<file path="src/rtl/edge_gen_if.sv">
// Request and level bundle between an edge requester and edge_gen.
// Each vector holds one bit per RGB channel.
interface edge_gen_if;
  logic [2:0] rise_req;
  logic [2:0] fall_req;
  logic [2:0] data_out;
  logic [2:0] busy;
  logic [2:0] pend;
  logic [2:0] req_err;

  modport master (
    output rise_req, fall_req,
    input  data_out, busy, pend, req_err
  );

  modport slave (
    input  rise_req, fall_req,
    output data_out, busy, pend, req_err
  );
endinterface

</file>
<file path="src/rtl/edge_gen.sv">
// Edge generator for the 3-bit RGB level lines.
// Holds each level for at least MIN_W cycles and stores one deferred edge per channel.
module edge_gen #(
  parameter int CNT_W = 8,
  parameter int MIN_W = 4
) (
  input logic       clk,
  input logic       rst,
  edge_gen_if.slave bus
);

  localparam logic [CNT_W-1:0] HOLD_LOAD = CNT_W'(MIN_W - 1);

  logic [2:0]       level_q, level_d;
  logic [2:0]       pend_valid_q, pend_valid_d;
  logic [2:0]       pend_dir_q, pend_dir_d;
  logic [2:0]       req_err_q, req_err_d;
  logic [2:0]       req_valid;
  logic [2:0]       busy_vec;
  logic [CNT_W-1:0] hold_q [3];
  logic [CNT_W-1:0] hold_d [3];

  // A request counts only when exactly one direction is asserted.
  assign req_valid = bus.rise_req ^ bus.fall_req;

  always_comb begin
    level_d      = level_q;
    pend_valid_d = pend_valid_q;
    pend_dir_d   = pend_dir_q;
    req_err_d    = bus.rise_req & bus.fall_req;
    for (int i = 0; i < 3; i++) begin
      hold_d[i] = hold_q[i];
      if (hold_q[i] != '0) begin
        hold_d[i] = hold_q[i] - CNT_W'(1);
        if (req_valid[i]) begin
          pend_valid_d[i] = (bus.rise_req[i] != level_q[i]);
          pend_dir_d[i]   = bus.rise_req[i];
        end
      end else if (pend_valid_q[i]) begin
        // Apply the stored edge; a same-cycle request is judged against the new level.
        level_d[i] = pend_dir_q[i];
        hold_d[i]  = HOLD_LOAD;
        if (req_valid[i]) begin
          pend_valid_d[i] = (bus.rise_req[i] != pend_dir_q[i]);
          pend_dir_d[i]   = bus.rise_req[i];
        end else begin
          pend_valid_d[i] = 1'b0;
        end
      end else if (req_valid[i] && (bus.rise_req[i] != level_q[i])) begin
        level_d[i] = bus.rise_req[i];
        hold_d[i]  = HOLD_LOAD;
      end
    end
  end

  always_ff @(posedge clk) begin
    if (rst) begin
      level_q      <= '0;
      pend_valid_q <= '0;
      pend_dir_q   <= '0;
      req_err_q    <= '0;
      for (int i = 0; i < 3; i++) hold_q[i] <= '0;
    end else begin
      level_q      <= level_d;
      pend_valid_q <= pend_valid_d;
      pend_dir_q   <= pend_dir_d;
      req_err_q    <= req_err_d;
      for (int i = 0; i < 3; i++) hold_q[i] <= hold_d[i];
    end
  end

  always_comb begin
    busy_vec = '0;
    for (int i = 0; i < 3; i++) busy_vec[i] = (hold_q[i] != '0);
  end

  assign bus.data_out = level_q;
  assign bus.busy     = busy_vec;
  assign bus.pend     = pend_valid_q;
  assign bus.req_err  = req_err_q;

endmodule

</file>
<file path="src/flat_wrapper.sv">
// flat-port wrapper written by rule: the top's interface ports become plain ports
module edge_gen_flat 
#(
  parameter int CNT_W = 8,
  parameter int MIN_W = 4
)
  (clk, rst, bus_rise_req, bus_fall_req, bus_data_out, bus_busy, bus_pend, bus_req_err);
  edge_gen_if bus_i ();
  input logic clk;
  input logic rst;
  input wire logic [$bits(bus_i.rise_req)-1:0] bus_rise_req;
  input wire logic [$bits(bus_i.fall_req)-1:0] bus_fall_req;
  output wire logic [$bits(bus_i.data_out)-1:0] bus_data_out;
  output wire logic [$bits(bus_i.busy)-1:0] bus_busy;
  output wire logic [$bits(bus_i.pend)-1:0] bus_pend;
  output wire logic [$bits(bus_i.req_err)-1:0] bus_req_err;
  assign bus_i.rise_req = bus_rise_req;
  assign bus_i.fall_req = bus_fall_req;
  assign bus_data_out = bus_i.data_out;
  assign bus_busy = bus_i.busy;
  assign bus_pend = bus_i.pend;
  assign bus_req_err = bus_i.req_err;
  edge_gen #(.CNT_W(CNT_W), .MIN_W(MIN_W)) u_core (.clk(clk), .rst(rst), .bus(bus_i));
endmodule
</file>
<file path="config.mk">
export PLATFORM = ihp-sg13g2
export DESIGN_NAME = edge_gen_flat
export DESIGN_NICKNAME = d
export VERILOG_FILES = /design/src/rtl/edge_gen_if.sv /design/src/rtl/edge_gen.sv /design/src/flat_wrapper.sv
export SDC_FILE = /design/constraint.sdc
export NUM_CORES = 1
export LEC_CHECK = 0
export ABC_AREA = 1
export BUFFER_PORTS_ARGS = -buffer_cell sg13g2_buf_1
export CAP_MARGIN = 30
export CORE_MARGIN = 30
export CORE_UTILIZATION = 35
export DETAILED_ROUTE_END_ITERATION = 12
export PLACE_DENSITY = 0.61
export SETUP_SLACK_MARGIN = 0.3
export SYNTH_ARGS = -nofsm -noshare
export SYNTH_HDL_FRONTEND = slang
export SYNTH_SLANG_ARGS = --single-unit
</file>
<file path="constraint.sdc">
create_clock -name clk -period 1.1 [get_ports clk]
set_input_delay 0.055 -clock clk [delete_from_list [all_inputs] [get_ports clk]]
set_output_delay 0.055 -clock clk [all_outputs]
set_load 0.03 [all_outputs]
</file>
-- Yosys cells after proc, flatten, opt, wreduce, memory -nomap -nowiden
Memory sizes are Yosys's and may differ from the RTL's.
Cells that the tools add are included.
- $add $sub $neg: 3
- equality and inequality tests: 9
- multiplexer cells: 42
- bitwise operators: 8
- reductions and logical operators: 15
- operators with widths (kind ; count):
    $mux 8 ; 12
    $mux 1 ; 30
    $reduce_bool 8->1 ; 3
    $sub 8x1->8 const B ; 3
    $reduce_bool 2->1 ; 6
    $ne 1x1->1 ; 6
    $ne 2x1->1 const B ; 3
    $reduce_and 2->1 ; 3
    $and 3x3->3 ; 1
    $logic_and 1x1->1 ; 3
    $not 1->1 ; 3
    $or 1x1->1 ; 3
    $xor 3x3->3 ; 1
- bits in registers: 12
- bits in writable memories: 24
- input bits: 8
- word-level logic and storage cells: 88
- memories kept: 1
- memory list (name ; depth ; bits a word ; read ports ; clocked after memory_dff ; write ports ; line ; RTL):
    u_core.hold_q ; 3 ; 8 ; 3 ; 0 ; 3 ; edge_gen.sv:20 ; logic [CNT_W-1:0] hold_q [3];

-- Longest topological paths before layout
Gate-level depths: netlist of the first run.
- depth after elaboration: 6
- mapped depth: 9

-- Worst setup path before layout of the first run
Ideal clock, no wire load.
- path type: register to register
- from: memory u_core.hold_q[0][0]
- to: register u_core.pend_dir_q[0]
- arrival: 1.062 ns
- path slack: -0.083 ns
- stages on the path, launching flop included: 10
- buffers on the path: 0
- clock period less this slack: 1.183 ns
- cells stage by stage: dfrbpq_1 nor2_2 nand4_1 nor3_2 nand2_2 inv_4 nand2b_2 nand2_2 nand2_1 nor2_1
- RTL lines (element ; line ; RTL):
    from (decl) ; edge_gen.sv:20 ;
    to (signal assigned) ; edge_gen.sv:66 ; pend_dir_q <= pend_dir_d;
    to (decl) ; edge_gen.sv:16 ; logic [2:0] pend_dir_q, pend_dir_d;

==> metrics.md, run 1 <==
| Metric | Value |
|---|---|
| Rows | 25 |
| Synth top area cells | dfrbpq_1 (53%), nand2_1 (7.2%), nor2_1 (5.7%) |
| Final period utilization | 107.1% |
| Initial Utilization | 36.10% |
| Crit Path Class | reg -> reg |
| DR iter-0 viols | between 60 and 70 |
| Hold Vio Cnt, Final | 0 |
| PwrDens | ~1300 nW/um^2 |
| Gate Count Post-Synth | between 200 and 250 |
| Max-Cap Viols | 0 |
| Layout cell share with drive strength beyond 1 | a little under a third |
| Crit path DAT | 1.29 ns |
| Fin worst setup slack | -0.07784 ns |
| Yosys top cell area share | 53.32% |
| Rel. slew slack | 91.31% |
| Post-route ant nets | 0 |
| Multi-input logic area | between 1500 and 2000 sq um |
| Reg area | ~1800 sq um |
| Global-route wire length before repair | 10320 microns |
| Post-layout instance count excluding filler cells | between 300 and 400 |
| CTS Buffer Depth | 2 |
| Seq cells post-synth | 36 |
| P&R area growth vs syn | 49.26% |
| GRT Resource Usage Total | between 3 and 4% |
| Count leader, synth | dfrbpq_1 |
| Final TNS setup | -0.5643 ns |
| Vias/cell | slightly below 5 |
| H-tree levels | 3 |
| WL final | roughly 6500 microns |
| 1st-pass router iterations | 4 |
| Clk pin slew, worst setup/hold paths | approximately 0.040 ns |
| Die X | roughly 160 microns |
| Fmax | approximately 850 MHz |
| Number of global-route vias before repair | between 1500 and 2000 |
| CTS buffer count | 9 |
| Final #Nets | roughly 360 |
| CP Max Fanout | 6 |
| Worst-Margin Slew | approximately 0.22 ns |
| Slew Viols, Final | 0 |
| Largest net degree at the start of global routing | 9 |
| Pleak | 292.9 nW |
| Top FF cell, synth | dfrbpq_1 |
| Final Setup Violations | 19 |
| CTS sink count | 36 |
| Total number of vias | 1736 |
| Status | finished, violations left |
| CTS tree | done |
| Mean Syn Cell Area | between 15 and 20 sq um |
| Mapped Area | between 3000 and 4000 sq um |
| Detailed placer's ending HPWL | 3838 microns |
| Skew-Pair Late Insertion Delay | 0.23 ns |
| WP data required | 1.22 ns |
| Gpl congestion | between 0.4 and 0.5 |
| CP endpoint kind | register |
| Initial antenna violation count | 0 |
| Tapcells | 0 |
| Die area | around 25000 sq um |
| Post-synthesis cell type count | 24 |
| Port buffer count | 19 |
| WL per Instance | 18.20 microns |
| Maximum VDD drop | between 10 and 15 mV |
| RSZ-0062 raised after global routing | true |
| Die H | about 160 microns |
| Top cell type by total area after synthesis | dfrbpq_1 |
| Worst min-delay path class | in -> reg |
| DR DRC count | 0 |
| Core area | approximately 9200 sq um |
| N_diodes | 0 |
| Global route total overflow | 0 |
| Top cells by count, synth | dfrbpq_1 (36), nand2_1 (33), nor2_1 (26), inv_1 (22), nor3_1 (18) |
| Worst clock skew | 0.005470 ns |
| Filler Cell Count | 522 |
| Violated checks | negative setup slack |
| Clock root cell | buf_4 |
| # IOs | 20 |
| Placed instance count | 274 |
| Yosys warnings | 2 |
| Max-fanout violation count | 0 |
| Critical Path Source Type | register |
| Post-synthesis sequential area ratio | between 50 and 60% |
| Final Critical Period | around 1.2 ns |
-- where the power goes --
| part | total [W] | switching (W) | internal (W) |
|---|---|---|---|
| clock | 0.000656 | 0.000325 | 0.000331 |
| combinational | 0.00332 | 0.00152 | 0.00180 |
| sequential | 0.00243 | 0.000156 | 0.00228 |
-- path summary, 6_finish.rpt --
check,slack (ns),end,depth (start not counted),from
worst min register to register,0.30,u_core.hold_q[0][23],2,u_core.hold_q[0][23]
worst min-delay path,0.01,u_core.bus.req_err[2],3,bus_fall_req[2]
worst max-delay path,-0.08,u_core.pend_dir_q[1],10,u_core.hold_q[0][10]
worst max register to register,-0.08,u_core.pend_dir_q[1],10,u_core.hold_q[0][10]
-- final cells by class --
type / instances / share of cell area [%]
flip-flops and latches: 36 / 36.05
multi-input cells: 145 / 31.68
repair buffers: 100 / 20.18
tie cells: 36 / 5.292
inverters: 25 / 3.418
clock buffers: 11 / 2.940
clock inverters: 4 / 0.4410
-- registers in the layout (all words and copies together) (netlist names) --
name / count
u_core.bus.req_err: 3
u_core.bus.pend: 3
u_core.pend_dir_q: 3
u_core.hold_q: 24
u_core.bus.data_out: 3
-- kinds of logic after synthesis --
family	count (synthesis)	share of synthesized area, %
xor+xnor	8	3.511
mux	2	1.097
compound gates	29	8.448
buf+inv	28	5.376
flops	36	53.32
other cells	1	0.2194
simple gates	106	28.03
-- critical path, stage by stage, from the launching register on --
cell and delay (ns):
dfrbpq_2 0.19, nor3_2 0.12, nand2_2 0.08, nor2_2 0.08
nand2b_2 0.06, buf_2 0.08, nor3_2 0.13, buf_8 0.12
nand2b_2 0.06, a21oi_1 0.09, nor2_2 0.05
-- metrics by stage --
step           utilization, %  setup WS [ns]  total power, W  cell area (sq um)  hold slack, ns
2_1_floorplan               -       -0.07661        0.003556               3582          0.1493
3_3_place_gp            41.31        0.01006        0.003952               3785          0.2333
3_5_place_dp            41.31        0.01716        0.003967               3785          0.2351
4_1_cts                 51.17       -0.02723        0.005836               4688        0.001227
5_1_grt                 53.88        -0.1593        0.006785               4937         0.01436
6_report                53.88       -0.07784        0.006413               4937         0.01376
-- layout by cell type, fill, tap and decap left out --
master / synthesis / routed
a21oi_1: 16 / 9
a21oi_2: 0 / 7
a221oi_1: 3 / 3
and3_1: 2 / 2
buf_1: 2 / 71
buf_2: 0 / 14
buf_4: 1 / 11
buf_8: 0 / 13
dfrbpq_1: 36 / 27
dfrbpq_2: 0 / 9
dlygate4sd3_1: 0 / 2
inv_1: 22 / 23
inv_2: 1 / 4
inv_8: 0 / 2
mux2_1: 2 / 2
nand2_1: 33 / 19
nand2_2: 4 / 18
nand2b_1: 5 / 5
nand2b_2: 4 / 4
nand3_1: 6 / 6
nand4_1: 2 / 2
nor2_1: 26 / 18
nor2_2: 2 / 10
nor3_1: 18 / 6
nor3_2: 4 / 16
o21ai_1: 10 / 10
tiehi: 1 / 36
xnor2_1: 6 / 6
xor2_1: 2 / 2
-- layer usage --
layer | global-route usage [%] | up-vias | wire length, microns
Metal1 | - | 969 | -
Metal2 | 9.545 | 741 | 3783
Metal3 | 5.814 | 26 | 2594
Metal4 | 0.01857 | 0 | 118
Metal5 | 0 | - | 0
-- timing repair --
item	in CTS	in global routing
setup buffers	54	12
pin swaps	19	21
hold buffers	1	1
gates resized for setup	61	27
endpoints found under the hold margin	1	1
endpoints found under the setup margin	36	36
(Power assumes the default switching activity.)
==> run 2: changes to the inputs <==
--- a/config.mk
+++ b/config.mk
@@ -11,8 +11,6 @@
 export CORE_MARGIN = 30
 export CORE_UTILIZATION = 35
 export DETAILED_ROUTE_END_ITERATION = 12
-export PLACE_DENSITY = 0.61
-export SETUP_SLACK_MARGIN = 0.3
 export SYNTH_ARGS = -nofsm -noshare
 export SYNTH_HDL_FRONTEND = slang
 export SYNTH_SLANG_ARGS = --single-unit
==> run 2 against run 1 <==
The flow still finishes with violations (negative setup slack). Sequential cell count did not move. Non-clock buffer count fell by 40. Utilization fell by 6.1 points. Via count fell by 8.9%. Sequential share of layout area rose by 4.5 points. First-iteration DRC count rose by 58%. Critical path type unchanged. Largest cell class unchanged. Largest power group is now sequential cells. Highest routed layer unchanged.
==> metrics.md, run 2 (same netlist as run 1, synthesis figures left out) <==
| Metric | Value |
|---|---|
| H-tree levels | 3 |
| Hold Vio Cnt, Final | 0 |
| Layout cell share with drive strength beyond 1 | a little under a fifth |
| DR DRC count | 0 |
| RSZ-0062 raised after global routing | true |
| Dpl cell area | 3823 sq um |
| CP Max Fanout | 5 |
| Hold WS | 0.03116 ns |
| Die X | about 160 microns |
| Tapcells | 0 |
| Fin area | between 4000 and 5000 sq um |
| Fin util | 47.76% |
| Vias/cell | between 4 and 5 |
| Number of global-route vias before repair | about 1600 |
| Gpl congestion | 0.4824 |
| Die H | between 150 and 200 microns |
| Rel. slew slack | between 90% and 100% |
| Most common cell after layout, fill and taps aside | buf_1 |
| Max reg flops | 24 |
| WL final | roughly 5800 microns |
| DR iter-0 viols | between 100 and 150 |
| 1st-pass router iterations | 4 |
| Crit path DAT | ~1.2 ns |
| Skew-Pair Late Insertion Delay | between 0.2 and 0.25 ns |
| Crit Path Class | reg -> reg |
| Critical Path Source Type | register |
| Final Setup Violations | 4 |
| Worst clock skew | roughly 0.0074 ns |
| WL per Instance | between 15 and 20 microns |
| Clock root cell | buf_4 |
| Reg area | about 1800 sq um |
| Final #Nets | ~320 |
| Max-Cap Viols | 0 |
| Status | finished, violations left |
| Worst-Margin Slew | roughly 0.19 ns |
| Most frequent cells in the layout | buf_1 (51), tiehi (36), dfrbpq_1 (31), nand2_1 (25), inv_1 (24) |
| CTS sink count | 36 |
| Slew Viols, Final | 0 |
| Largest net degree at the start of global routing | 9 |
| Port buffer count | 19 |
| Clk pin slew, worst setup/hold paths | ~0.040 ns |
| Core area | between 9000 and 10000 sq um |
| CP endpoint kind | register |
| Worst min-delay path class | in -> reg |
| GRT Resource Usage Total | approximately 3.3% |
| Initial Utilization | 36.10% |
| Die area | ~25000 sq um |
| Initial antenna violation count | 0 |
| # IOs | 20 |
| Power, Total | between 0.005 and 0.006 W |
| WP data required | about 1.2 ns |
| Total number of vias | approximately 1600 |
| Detailed placer's ending HPWL | 4042 microns |
| Pleak | ~320 nW |
| Rows | 25 |
| P&R area growth vs syn | 32.31% |
| N_diodes | 0 |
| Violated checks | negative setup slack |
| Final Critical Period | 1.132 ns |
| Filler Cell Count | between 500 and 600 |
| Multi-input logic area | 1439 sq um |
| Maximum VDD drop | 9.232 mV |
| Max-fanout violation count | 0 |
| PwrDens | 1217 nW/um^2 |
| Post-route ant nets | 0 |
| Global-route wire length before repair | 9057 microns |
| CTS buffer count | 9 |
| CTS Buffer Depth | 2 |
| Top reg by flops | u_core.hold_q |
| Global route total overflow | 0 |
| CTS tree | done |
| Fin worst setup slack | -0.03249 ns |
| Fmax | ~900 MHz |
| Final period utilization | 103.0% |
| Final TNS setup | -0.03833 ns |
## run 2: changes by cell type in the layout (fill, tap and decap cells not counted), moves of 3 or more
cell	delta
buf_1	-20
buf_2	-11
buf_8	-10
nor3_1	+9
nor3_2	-9
nand2_1	+6
nand2_2	-6
a21oi_1	+5
a21oi_2	-5
dfrbpq_1	+4
dfrbpq_2	-4
nor2_1	+3
nor2_2	-3
## run 2: power breakdown
| group | internal, W | switching (W) | total, W |
|---|---|---|---|
| sequential | 0.00227 | 0.000155 | 0.00242 |
| combinational | 0.00107 | 0.00117 | 0.00224 |
| clock | 0.000341 | 0.000325 | 0.000667 |
| total | 0.00368 | 0.00165 | 0.00533 |
## run 2: worst max-delay path: stages (launching register included)
cell      delay (ns)
dfrbpq_2        0.19
nor3_2          0.12
nand2_2         0.08
nor2_2          0.09
nand2b_2        0.09
nor3_2          0.16
buf_1           0.13
nand3_1         0.08
a21oi_1         0.08
## run 2: path summary, 6_finish.rpt
| path | startpoint | endpoint | slack [ns] | depth (start not counted) |
|---|---|---|---|---|
| min reg2reg | u_core.hold_q[0][0] | u_core.hold_q[0][0] | 0.28 | 1 |
| max | u_core.hold_q[0][8] | u_core.bus.data_out[1] | -0.03 | 8 |
| max reg2reg | u_core.hold_q[0][8] | u_core.bus.data_out[1] | -0.03 | 8 |
| min | bus_rise_req[1] | u_core.bus.req_err[1] | 0.03 | 2 |
## run 2: layer usage
metal | share of wire (%) | routed length (microns) | vias up | track usage, %
Metal1 | - | - | 888 | -
Metal2 | 55 | 3186 | 674 | 7.744
Metal5 | 0 | 0 | - | 0
Metal3 | 44 | 2549 | 20 | 5.670
Metal4 | 1.1 | 66 | 0 | 0.09285
## run 2: final cells by class
class                   count  share of cell area, %
clock buffers              12                  3.483
clock inverters             4                 0.4975
inverters                  25                  3.648
multi-input cells         145                  32.88
flip-flops and latches     36                  40.51
tie cells                  36                  5.970
repair buffers             60                  13.02
## run 2: timing repair
action / in CTS / in global routing
hold buffers: 2 / 1
resized for setup: 11 / 30
setup buffers: 12 / 9
pin swaps: 5 / 8
endpoints found under the hold margin: 2 / 1
setup endpoints to repair: 6 / 20
## run 2: stage by stage
step	instances	setup slack [ns]
floorplan	245	-0.07661
global placement	281	0.04569
detailed placement	281	-0.03782
CTS	311	0.002257
global route	318	-0.1194
finish	318	-0.03249
